--- src/rtl/time_lock_pkg.sv ---
// Shared types for the multi-stage time-lock sequencer.
// Encodings outside the named states are treated as LOCKOUT by the FSM.
package time_lock_pkg;

    localparam int unsigned TL_STATE_W = 3;

    typedef enum logic [TL_STATE_W-1:0] {
        IDLE    = 3'd0,
        RUN     = 3'd1,
        DONE    = 3'd2,
        FAIL    = 3'd3,
        LOCKOUT = 3'd4
    } tl_state_e;

endpackage

--- src/rtl/dwell_timer.sv ---
// Per-stage dwell counter: load latches the dwell length and zeroes the count,
// clear restarts the count, inc advances it; expire flags the last cycle of a stage.
module dwell_timer #(
    parameter int unsigned DWELL_W = 4
) (
    input  logic               i_clk,
    input  logic               i_reset,
    input  logic               i_load,
    input  logic [DWELL_W-1:0] i_dwell,
    input  logic               i_clear,
    input  logic               i_inc,
    output logic               o_expire
);

    logic [DWELL_W-1:0] r_dwell;
    logic [DWELL_W-1:0] r_timer;

    always_ff @(posedge i_clk or posedge i_reset) begin
        if (i_reset) begin
            r_dwell <= '0;
            r_timer <= '0;
        end else if (i_load) begin
            r_dwell <= i_dwell;
            r_timer <= '0;
        end else if (i_clear) begin
            r_timer <= '0;
        end else if (i_inc) begin
            r_timer <= r_timer + DWELL_W'(1);
        end
    end

    // Dwell is never loaded as zero, so dwell-1 cannot underflow during a run.
    assign o_expire = (r_timer == (r_dwell - DWELL_W'(1)));

endmodule

--- src/rtl/time_lock_seq.sv ---
// Parametrised time-lock sequencer: NUM_STAGES timed stages qualified by hold,
// with sticky tamper lockout and escalation to lockout after MAX_FAILS failures.
module time_lock_seq
    import time_lock_pkg::*;
#(
    parameter int unsigned NUM_STAGES = 3,
    parameter int unsigned DWELL_W    = 4,
    parameter int unsigned MAX_FAILS  = 3,
    localparam int unsigned SW        = $clog2(NUM_STAGES + 1),
    localparam int unsigned FW        = $clog2(MAX_FAILS + 1)
) (
    input  logic               i_clk,
    input  logic               i_reset,
    input  logic               i_start,
    input  logic [DWELL_W-1:0] i_dwell_in,
    input  logic               i_hold,
    input  logic               i_tamper,
    input  logic               i_clear,
    output logic [SW-1:0]      o_stage,
    output logic               o_busy,
    output logic               o_done,
    output logic               o_fail,
    output logic               o_alarm,
    output logic [FW-1:0]      o_fail_cnt
);

    tl_state_e     r_state;
    tl_state_e     w_state_d;
    logic [SW-1:0] r_stage;
    logic [SW-1:0] w_stage_d;
    logic [FW-1:0] r_fail_cnt;
    logic [FW-1:0] w_fail_cnt_d;
    logic [FW-1:0] w_fail_inc;
    logic          w_tmr_load;
    logic          w_tmr_clear;
    logic          w_tmr_inc;
    logic          w_expire;

    dwell_timer #(
        .DWELL_W (DWELL_W)
    ) u_dwell_timer (
        .i_clk    (i_clk),
        .i_reset  (i_reset),
        .i_load   (w_tmr_load),
        .i_dwell  (i_dwell_in),
        .i_clear  (w_tmr_clear),
        .i_inc    (w_tmr_inc),
        .o_expire (w_expire)
    );

    assign w_fail_inc = (r_fail_cnt == FW'(MAX_FAILS)) ? r_fail_cnt : r_fail_cnt + FW'(1);

    always_ff @(posedge i_clk or posedge i_reset) begin
        if (i_reset) begin
            r_state    <= IDLE;
            r_stage    <= '0;
            r_fail_cnt <= '0;
        end else begin
            r_state    <= w_state_d;
            r_stage    <= w_stage_d;
            r_fail_cnt <= w_fail_cnt_d;
        end
    end

    always_comb begin
        w_state_d    = r_state;
        w_stage_d    = r_stage;
        w_fail_cnt_d = r_fail_cnt;
        w_tmr_load   = 1'b0;
        w_tmr_clear  = 1'b0;
        w_tmr_inc    = 1'b0;
        if (i_tamper) begin
            w_state_d = LOCKOUT;
            w_stage_d = '0;
        end else begin
            case (r_state)
                IDLE: begin
                    if (i_start && (i_dwell_in != '0)) begin
                        w_state_d  = RUN;
                        w_stage_d  = SW'(1);
                        w_tmr_load = 1'b1;
                    end
                end
                RUN: begin
                    // Losing hold wins over a coincident expiry.
                    if (!i_hold) begin
                        w_stage_d    = '0;
                        w_fail_cnt_d = w_fail_inc;
                        w_state_d    = (w_fail_inc == FW'(MAX_FAILS)) ? LOCKOUT : FAIL;
                    end else if (w_expire) begin
                        if (r_stage < SW'(NUM_STAGES)) begin
                            w_stage_d   = r_stage + SW'(1);
                            w_tmr_clear = 1'b1;
                        end else begin
                            w_state_d    = DONE;
                            w_stage_d    = '0;
                            w_fail_cnt_d = '0;
                        end
                    end else begin
                        w_tmr_inc = 1'b1;
                    end
                end
                DONE: begin
                    w_fail_cnt_d = '0;
                    if (i_clear) begin
                        w_state_d = IDLE;
                    end
                end
                FAIL: begin
                    if (i_clear) begin
                        w_state_d = IDLE;
                    end
                end
                LOCKOUT: begin
                    w_state_d = LOCKOUT;
                end
                default: begin
                    w_state_d = LOCKOUT;
                    w_stage_d = '0;
                end
            endcase
        end
    end

    always_comb begin
        o_stage    = '0;
        o_busy     = 1'b0;
        o_done     = 1'b0;
        o_fail     = 1'b0;
        o_alarm    = 1'b0;
        o_fail_cnt = r_fail_cnt;
        case (r_state)
            IDLE: begin
            end
            RUN: begin
                o_busy  = 1'b1;
                o_stage = r_stage;
            end
            DONE: begin
                o_done = 1'b1;
            end
            FAIL: begin
                o_fail = 1'b1;
            end
            default: begin
                o_fail  = 1'b1;
                o_alarm = 1'b1;
            end
        endcase
    end

endmodule

--- config.mk ---
export PLATFORM = asap7
export DESIGN_NAME = time_lock_seq
export DESIGN_NICKNAME = d
export VERILOG_FILES = /design/src/rtl/time_lock_pkg.sv /design/src/rtl/dwell_timer.sv /design/src/rtl/time_lock_seq.sv
export SDC_FILE = /design/constraint.sdc
export NUM_CORES = 1
export LEC_CHECK = 0
export ABC_AREA = 1
export BUFFER_PORTS_ARGS = -buffer_cell BUFx4_ASAP7_75t_R
export CORE_AREA = 1 1 6.9 7.1
export CORNER = TC
export DETAILED_ROUTE_END_ITERATION = 16
export DIE_AREA = 0 0 7.9 8.1
export PLACE_DENSITY_LB_ADDON = 0.08
export SETUP_SLACK_MARGIN = 20.0
export SLEW_MARGIN = 30
export SYNTH_ARGS = -nofsm -noshare
export SYNTH_HDL_FRONTEND = slang
export SYNTH_SLANG_ARGS = --single-unit
--- constraint.sdc ---
# times in ps, capacitances in fF
create_clock -name i_clk -period 298 [get_ports i_clk]
set_input_delay 59.6 -clock i_clk [delete_from_list [all_inputs] [get_ports i_clk]]
set_output_delay 59.6 -clock i_clk [all_outputs]
set_load 1 [all_outputs]
==> results of run 1 <==
## layout make-up
| cell class | instances | area (sq um) |
|---|---|---|
| tie cells | 15 | 0.6561 |
| clock buffers | 4 | 0.2916 |
| fillers | 194 | 9.652 |
| flip-flops and latches | 15 | 5.686 |
| well taps | 44 | 1.283 |
| inverters | 24 | 1.196 |
| multi-input cells | 110 | 11.93 |
| repair buffers | 38 | 3.951 |
## state kept, by name, summed over array words and instances, names as in the netlist
signal and flops:
r_state 3, r_stage 2, u_dwell_timer.r_dwell 4, u_dwell_timer.r_timer 4, o_fail_cnt 2
## repair_timing
item,4_1_cts,5_1_grt
endpoints found under the setup margin,15,15
pin swaps,10,14
gates cloned,0,0
setup buffers,5,9
endpoints found under the hold margin,0,0
resized for setup,8,1
## power groups by stage
stage          sequential (mW)  combinational (mW)  clock, mW
3_5_place_dp            0.0445              0.0138          0
4_1_cts                 0.0431              0.0138     0.0331
3_3_place_gp            0.0445              0.0137          0
2_1_floorplan           0.0444             0.00810          0
6_report                0.0432              0.0138     0.0327
5_1_grt                 0.0432              0.0145     0.0352
## routing by layer
metal / GRT usage / vias to the layer above
M5: 0.02505 / 0
M2: 0.1476 / 759
M7: 0 / -
M6: 0 / 0
M3: 0.1537 / 46
M1: - / 570
M4: 0.01682 / 17
## logic make-up (layout without fill, tap and decap cells)
group,count (synthesis),count (layout),share of synthesized area
compound gates,36,36,0.1949
xor+xnor,6,6,0.05211
buf+inv,28,66,0.08535
flops,15,15,0.2946
other cells,1,15,0.002266
simple gates,68,68,0.3708
## placed cells by master (no fill, tap or decap), types with 2 or more instances in the layout
master,count
AND2x2,4
AND3x1,3
AO21x1,12
AO21x2,2
AOI21x1,6
BUFx2,4
BUFx3,16
BUFx4,13
BUFx4f,3
BUFx6f,6
DFFASRHQNx1,15
INVx1,18
INVx2,3
INVx3,2
NAND2x1,20
NAND2x2,3
NAND3x1,7
NOR2x1,22
NOR2x2,5
OA21x2,4
OAI21x1,10
TIEHIx1,15
XOR2x1,3
XOR2x2,2
## stage by stage
stage,cell area (sq um),setup slack (ps),cells
floorplan,19.92,22.48,168
global placement,23.08,6.459,232
detailed placement,23.08,1.383,232
CTS,24.13,11.87,241
global route,24.99,2.486,250
finish,24.99,8.367,250
## worst max-delay path, cell delays in order (launching register included)
cell and delay (ps):
DFFASRHQNx1 81, NAND3x2 36, BUFx6f 24, XNOR2x2 34, NOR2x1 13, AOI21x1 15
AOI21x1 33, NAND3x1 18, NAND2x1 17
## worst min path at each step
| stage | depth (start not counted) | start | to |
|---|---|---|---|
| after floorplan | 1 | u_dwell_timer.r_timer[3]$_DFFE_PP0P_ | u_dwell_timer.r_timer[3]$_DFFE_PP0P_ |
| after global placement | 1 | u_dwell_timer.r_timer[3]$_DFFE_PP0P_ | u_dwell_timer.r_timer[3]$_DFFE_PP0P_ |
| after detailed placement | 1 | u_dwell_timer.r_timer[3]$_DFFE_PP0P_ | u_dwell_timer.r_timer[3]$_DFFE_PP0P_ |
| after CTS | 2 | i_dwell_in[1] | u_dwell_timer.r_dwell[1]$_DFFE_PP0P_ |
| after global routing | 2 | i_dwell_in[1] | u_dwell_timer.r_dwell[1]$_DFFE_PP0P_ |
| final | 2 | i_dwell_in[1] | u_dwell_timer.r_dwell[1]$_DFFE_PP0P_ |
==> results.ini, run 1 <==
[layout]
layout-drive-gt1-share = 0.3495
final_net_count = 217
area_growth_pct = 29.46
n_antenna_cell = 0
final_util = 0.7214

[synthesis]
ys_types = 29
synth_top_area_frac = 0.2946
yosys.area.top_type = DFFASRHQNx1
synthTopCellsByCount = NOR2x1 (22), NAND2x1 (20), INVx1 (19)
synth_area_sq_um = 19.30
synthesis.instances = 154
async_flop_share = 1.000
synth_seq_area_share = 0.2946
ys_top_cells_by_area = DFFASRHQNx1 (29%), NOR2x1 (10%), NAND2x1 (9.1%), OAI21x1 (6.0%), NAND3x1 (5.8%)
synth.most_common_cell = NOR2x1
ys_warn_count = 1
yosys_most_used_dff = DFFASRHQNx1
syn_avg_cell_area_sq_um = 0.1254
ys_ff_latch = 15

[floorplanning]
die_y_microns = 8.100
dieArea_sq_um = 63.99
initial_core_util = 0.5572
ios = 18
die_w_microns = 7.900
core_area_sq_um = 34.64
rows = 22

[placement]
gp_congestion = 0.4869
port_buffers = 17
dp_hpwl_microns = 267.7

[drt]
post_drt_via_cell_ratio = 5.568
drt-m2-wl_microns = 123
wl_m3_microns = 191
firstDrtPassIters = 4
vias = 1392
finalWirelength_microns = 342
drt_iter0_drc = 10
wl_per_cell_microns = 1.368
highest_layer = M5
drt_drc_violations_left = 0
wl_m4_microns = 15
drtAntennaViolNets = 0

[critical_path]
cp_max_fo = 4
reg2reg_slack_ps = 8
critPathLaunchType = flip-flop
end_kind = flip-flop
cp-endpoint = r_state[1]$_DFFE_PP0P_
r2r_cells = 8
r2r-start = u_dwell_timer.r_dwell[2]$_DFFE_PP0P_
crit_required_ps = 324
rr_endpoint = r_state[1]$_DFFE_PP0P_
arrival_ps = 316
crit_path_start = u_dwell_timer.r_dwell[2]$_DFFE_PP0P_
path_class = reg -> reg

[power_and_ir_drop]
p_comb_frac = 0.154
switching_share = 0.3067
peakVddDrop_uv = 2588
powerDensity_nw_per_um2 = 3589
total_power_mw = 0.08969
power.switching_mw = 0.02751
p_clk_frac = 0.365
seq_power_share = 0.481
p_leak_nw = 25.05
internal_power_mw = 0.06216

[sta]
hold_violations = 0
post-route-period-util = 0.9719
maxSlewViolCount = 0
finalCriticalPeriod_ps = 289.6
slew_headroom = 0.5813
setup_viol = 0
whs_ps = 42.47
rsz0062_at_grt = yes
max_freq_ghz = 3.453
finalClockSkew_ps = 3.638
finalSetupTns_ps = 0
worst-slew-pin-transition_ps = 134.0

[run]
maxCapViolCount = 0

[run_status]
outcome = completed

[cts]
ctsHoldBuffers = 0
clockRootBuffer = BUFx2
clk_latency_ps = 43
clk_path_buf_depth = 2
cts.sinks = 15
clk_pin_slew_ps = 27
htree_levels = 1
cts_tree = built
cts_buffers = 3

[global_routing]
grt_max_degree = 16
grtUsageTotal = 0.07075
grt_pass1_vias = 1360
grt_pass1_wl_microns = 584
grt_overflow = 0

[min_path]
min_path_type = in -> reg

Power figures use the tool's default switching activity.
==> run 2: changes to the inputs <==
--- a/config.mk
+++ b/config.mk
@@ -7,13 +7,16 @@
 export LEC_CHECK = 0
 export ABC_AREA = 1
 export BUFFER_PORTS_ARGS = -buffer_cell BUFx4_ASAP7_75t_R
-export CORE_AREA = 1 1 6.9 7.1
+export CORE_AREA = 1 1 5.2 9.4
 export CORNER = TC
 export DETAILED_ROUTE_END_ITERATION = 16
-export DIE_AREA = 0 0 7.9 8.1
+export DIE_AREA = 0 0 6.2 10.4
+export GPL_ROUTABILITY_DRIVEN = 0
 export PLACE_DENSITY_LB_ADDON = 0.08
 export SETUP_SLACK_MARGIN = 20.0
 export SLEW_MARGIN = 30
 export SYNTH_ARGS = -nofsm -noshare
 export SYNTH_HDL_FRONTEND = slang
+export SYNTH_HIERARCHICAL = 1
+export SYNTH_MINIMUM_KEEP_SIZE = 0
 export SYNTH_SLANG_ARGS = --single-unit
==> results.ini, run 2 <==
[critical_path]
crit_required_ps = 325
end_kind = flip-flop
cp_max_fo = 5
arrival_ps = 331
reg2reg_slack_ps = -7
critPathLaunchType = flip-flop
path_class = reg -> reg

[layout]
layout-drive-gt1-share = 0.4167
n_antenna_cell = 0
fill_cells = 193
stdcell_count = 252
layout_common_cells = NOR2x1 (20), BUFx3 (19), INVx1 (15), DFFASRHQNx1 (15), TIEHIx1 (15)
reg.largest.list = u_dwell_timer/r_dwell x4, u_dwell_timer/r_timer x4, r_state x3
layout_commonest_cell = NOR2x1
area_growth_pct = 31.06
final_net_count = 203

[global_routing]
grtUsageTotal = 0.07201
grt_overflow = 0
grt_pass1_wl_microns = 560
grt_pass1_vias = 1321
grt_max_degree = 9

[cts]
ctsHoldBuffers = 0
clk_latency_ps = 44
clk_pin_slew_ps = 28
cts_buffers = 3
cts.sinks = 15
clk_path_buf_depth = 2
htree_levels = 1
cts_tree = built
clockRootBuffer = BUFx2

[power_and_ir_drop]
powerDensity_nw_per_um2 = 3438
peakVddDrop_uv = 1369
total_power_mw = 0.08482
p_leak_nw = 24.25

[synthesis]
synth_top_area_frac = 0.3021
async_flop_share = 1.000
synth_seq_area_share = 0.3021
ys_warn_count = 33
yosys_most_used_dff = DFFASRHQNx1
synth_area_sq_um = 18.82
synthesis.instances = 143
synth.most_common_cell = NOR2x1
ys_types = 28
ys_ff_latch = 15
ys_top_cells_by_area = DFFASRHQNx1 (30%), NOR2x1 (11%), OAI21x1 (8.1%), NAND2x2 (7.0%), NAND2x1 (4.6%)
synthTopCellsByCount = NOR2x1 (24), INVx1 (16), DFFASRHQNx1 (15)
yosys.area.top_type = DFFASRHQNx1
syn_avg_cell_area_sq_um = 0.1316

[sta]
maxSlewViolCount = 0
slew_headroom = 0.7805
finalCriticalPeriod_ps = 304.6
finalClockSkew_ps = 3.636
rsz0062_at_grt = yes
max_freq_ghz = 3.283
post-route-period-util = 1.022
setup_ws_ps = -6.608
hold_violations = 0
setup_viol = 4
worst-slew-pin-transition_ps = 70.25

[drt]
post_drt_via_cell_ratio = 5.127
firstDrtPassIters = 2
drt_iter0_drc = 27
finalWirelength_microns = 347
wl_per_cell_microns = 1.377
vias = 1292
drt_drc_violations_left = 0
drtAntennaViolNets = 0

[floorplanning]
dieArea_sq_um = 64.48
ios = 18
rows = 30
initial_core_util = 0.5589
die_w_microns = 6.200
core_area_sq_um = 33.68
die_y_microns = 10.40

[placement]
pre_cts_slack_ps = -12.48
dp_hpwl_microns = 297.7
dp.cells = 237
port_buffers = 17

[run_status]
outcome = finished with violations
violations = setup timing

[run]
maxCapViolCount = 0

[min_path]
min_path_type = in -> async

[run 2: cell types whose count changed after synthesis, moves of 3 or more]
| cell | change |
|---|---|
| OAI21x1 | +3 |
| NAND2x2 | +6 |
| NAND3x1 | -4 |
| AO21x1 | -6 |
| INVx1 | -3 |
| NAND2x1 | -10 |
| OA21x2 | -3 |
| OR2x2 | +3 |
[run 2: path summary, 6_finish.rpt]
kind	startpoint	endpoint	depth (start not counted)
max	u_dwell_timer/r_dwell[0]$_DFFE_PP0P_	r_stage[0]$_DFFE_PP0P_	12
min	i_reset	r_state[2]$_DFFE_PP0P_	2
max reg2reg	u_dwell_timer/r_dwell[0]$_DFFE_PP0P_	r_stage[0]$_DFFE_PP0P_	12
min reg2reg	o_fail_cnt[0]$_DFFE_PP0P_	o_fail_cnt[0]$_DFFE_PP0P_	3
max in group asynchronous	i_reset	u_dwell_timer/r_timer[3]$_DFFE_PP0P_	2
min in group i_clk	i_dwell_in[1]	u_dwell_timer/r_dwell[1]$_DFFE_PP0P_	2
[run 2: area by class of cell]
cell class	instances	area [sq um]	area share
Multi-Input combinational cell	99	11.46	0.4645
Sequential cell	15	5.686	0.2305
Timing Repair Buffer	38	3.732	0.1513
Clock buffer	4	0.2916	0.01182
Tie cell	15	0.6561	0.02660
Tap cell	60	1.750	0.07092
Inverter	21	1.094	0.04433
[run 2: worst max-delay path, cell delays in order, from the launching register on]
cell and delay (ps):
DFFASRHQNx1 64, BUFx6f 25, NAND3x2 22, XOR2x1 30, NAND2x2 13, NOR2x2 12, INVx2 11, NAND2x2 14
NOR2x2 16, BUFx3 24, NOR2x2 19, NAND3x1 18, NAND2x2 15
[run 2: power breakdown]
group          switching (mW)  internal [mW]
Sequential                  0         0.0404
Combinational         0.00684        0.00453
Clock                  0.0193         0.0137
Total                  0.0261         0.0586
[run 2: cells by family (layout without fill, tap and decap cells)]
kind of cell,Yosys count,in the layout,share of synthesized area
AOI/OAI and AO/OA,26,26,0.1588
buffers and inverters,27,63,0.1030
and+or+nand+nor,68,68,0.3857
DFF,15,15,0.3021
xor gates and xnor gates,5,5,0.04570
other,2,15,0.004648
[run 2: metrics by stage]
stage                     TNS, ps  area (sq um)  hold WS [ps]  utilization
final                      -19.64         24.67         30.45       0.7325
after global routing       -78.37         24.67         30.63       0.7325
after CTS                  -19.07         24.10         30.95       0.7156
after detailed placement   -21.13         23.02         81.60       0.6836
after global placement     -4.314         23.02         80.48       0.6836
after floorplan            -7.492         19.41         53.18            -
[run 2: what timing repair did]
item                       4_1_cts  5_1_grt
setup buffers                    7        4
resized for setup                3        6
setup endpoints to repair       14       14
pin swaps                       11        9
[run 2: routing by layer]
layer  global-route usage  routed length, microns  vias up
M1                      -                       -      516
M2                 0.1075                      90      705
M3                 0.1868                     227       55
M4                0.01597                      17       16
M5                0.02611                      11        0
M6                      0                       0        0
M7                      0                       0        -
==> run 3: changes to the inputs <==
--- a/config.mk
+++ b/config.mk
@@ -7,14 +7,13 @@
 export LEC_CHECK = 0
 export ABC_AREA = 1
 export BUFFER_PORTS_ARGS = -buffer_cell BUFx4_ASAP7_75t_R
-export CORE_AREA = 1 1 5.2 9.4
+export CORE_AREA = 1 1 5.4 9.9
 export CORNER = TC
 export DETAILED_ROUTE_END_ITERATION = 16
-export DIE_AREA = 0 0 6.2 10.4
+export DIE_AREA = 0 0 6.4 10.9
 export GPL_ROUTABILITY_DRIVEN = 0
 export PLACE_DENSITY_LB_ADDON = 0.08
 export SETUP_SLACK_MARGIN = 20.0
-export SLEW_MARGIN = 30
 export SYNTH_ARGS = -nofsm -noshare
 export SYNTH_HDL_FRONTEND = slang
 export SYNTH_HIERARCHICAL = 1
==> constraint.sdc (replaced) <==
# times in ps, capacitances in fF
create_clock -name i_clk -period 273 [get_ports i_clk]
set_input_delay 54.6 -clock i_clk [delete_from_list [all_inputs] [get_ports i_clk]]
set_output_delay 54.6 -clock i_clk [all_outputs]
set_load 1 [all_outputs]
==> results.ini, run 3 (synthesis results as in run 2) <==
[run_status]
violations = setup timing
outcome = finished with violations

[sta]
slew_headroom = 0.7695
hold_violations = 0
max_freq_ghz = 3.315
setup_ws_ps = -28.70
post-route-period-util = 1.105
finalSetupTns_ps = -215.5
setup_viol = 10
finalCriticalPeriod_ps = 301.7
maxSlewViolCount = 0
rsz0062_at_grt = yes
worst-slew-pin-transition_ps = 73.74
finalClockSkew_ps = 5.072

[critical_path]
reg2reg_slack_ps = -29
cp_num_cells = 12
rr_endpoint = u_dwell_timer/r_timer[1]$_DFFE_PP0P_
crit_path_start = u_dwell_timer/r_dwell[1]$_DFFE_PP0P_
path_buf_inv = 3
end_kind = flip-flop
arrival_ps = 328
cp_max_fo = 6
crit_chain = BUFx6f -> NAND3x2 -> NAND2x2 -> XOR2x1 -> NOR2x2 -> INVx2 -> NAND2x2 -> NOR2x2 -> NAND2x2 -> NOR2x2 -> INVx1 -> AND3x1
r2r-start = u_dwell_timer/r_dwell[1]$_DFFE_PP0P_
path_class = reg -> reg
critPathLaunchType = flip-flop
cp-endpoint = u_dwell_timer/r_timer[1]$_DFFE_PP0P_
crit_required_ps = 299
r2r_cells = 12
critPathMaxStageDelay_ps = 65
path_delay_family = simple AND/OR/NAND/NOR gates
cp_slowest_cell = DFFASRHQNx1

[drt]
highest_layer = M5
vias = 1320
finalWirelength_microns = 351
drt_iter0_drc = 4
wl_m4_microns = 15
drt_drc_violations_left = 0
wl_m3_microns = 225
wl_per_cell_microns = 1.320
drt-m2-wl_microns = 92
drtAntennaViolNets = 0
firstDrtPassIters = 2
post_drt_via_cell_ratio = 4.962

[layout]
layout_common_cells = NOR2x1 (23), BUFx3 (23), DFFASRHQNx1 (15), TIEHIx1 (15), INVx1 (14)
multi_input_area_sq_um = 11.34
final_net_count = 213
layout-drive-gt1-share = 0.4406
reg.largest.list = u_dwell_timer/r_dwell x4, u_dwell_timer/r_timer x4, r_state x3
area_growth_pct = 38.34
fill_cells = 215
n_antenna_cell = 0
regArea_sq_um = 5.686

[global_routing]
grt_pass1_wl_microns = 589
grt_pass1_vias = 1379
grt_overflow = 0
grt_max_degree = 10
grtUsageTotal = 0.06697

[floorplanning]
rows = 32
ios = 18
initial_core_util = 0.4981
die_w_microns = 6.400
core_area_sq_um = 37.79
die_y_microns = 10.90
dieArea_sq_um = 69.76

[cts]
clk_latency_ps = 45
clk_path_buf_depth = 2
cts_buffers = 3
cts.sinks = 15
cts_tree = built
clockRootBuffer = BUFx2
ctsHoldBuffers = 0
htree_levels = 1
clk_pin_slew_ps = 31

[power_and_ir_drop]
p_leak_nw = 27.54
total_power_mw = 0.1057
powerDensity_nw_per_um2 = 4061
peakVddDrop_uv = 2634

[placement]
port_buffers = 17
dp_hpwl_microns = 293.7

[min_path]
min_path_type = in -> async

[run]
maxCapViolCount = 0

[run 3: how the worst min path moves through the flow]
stage                                    startpoint                         to  slack [ps]  cells past startpoint
after CTS                                   i_reset     r_state[1]$_DFFE_PP0P_          25                      2
after global routing                        i_reset  o_fail_cnt[0]$_DFFE_PP0P_          25                      2
after floorplan                             i_reset  o_fail_cnt[0]$_DFFE_PP0P_          48                      1
after detailed placement                    i_reset     r_stage[1]$_DFFE_PP0P_          80                      2
after global placement    o_fail_cnt[0]$_DFFE_PP0P_  o_fail_cnt[0]$_DFFE_PP0P_          79                      3
final                                       i_reset     r_state[1]$_DFFE_PP0P_          25                      2
[run 3: final cells by class]
type | count | area share
multi-input combinational | 99 | 0.4356
tap | 64 | 0.07167
inverter | 21 | 0.04255
sequential | 15 | 0.2184
clock buffer | 4 | 0.01624
tie | 15 | 0.02520
timing repair buffer | 48 | 0.1904
[run 3: metrics by stage]
| stage | area (sq um) | hold slack, ps | setup slack, ps | cells | util |
|---|---|---|---|---|---|
| after floorplan | 19.41 | 48.18 | -30.32 | 156 | - |
| after global placement | 23.63 | 78.74 | -22.67 | 246 | 0.6254 |
| after detailed placement | 23.63 | 79.83 | -30.24 | 246 | 0.6254 |
| after CTS | 25.38 | 25.17 | -28.23 | 260 | 0.6717 |
| after global routing | 26.04 | 25.20 | -39.35 | 266 | 0.6890 |
| final | 26.04 | 24.72 | -28.70 | 266 | 0.6890 |
[run 3: routing by layer]
metal,up-vias,track usage
M6,0,0
M2,713,0.1002
M1,535,-
M7,-,0
M4,21,0.01317
M3,51,0.1718
M5,0,0.03030
[run 3: power breakdown]
group	internal, mW	switching, mW
Sequential	0.0441	0
Clock	0.0266	0.0225
Combinational	0.00495	0.00756
[run 3: repair_timing]
| item | 4_1_cts | 5_1_grt |
|---|---|---|
| endpoints found under the setup margin | 15 | 15 |
| setup buffers | 10 | 6 |
| pin swaps | 11 | 9 |
| cloned | 0 | 0 |
| resized for setup | 11 | 1 |
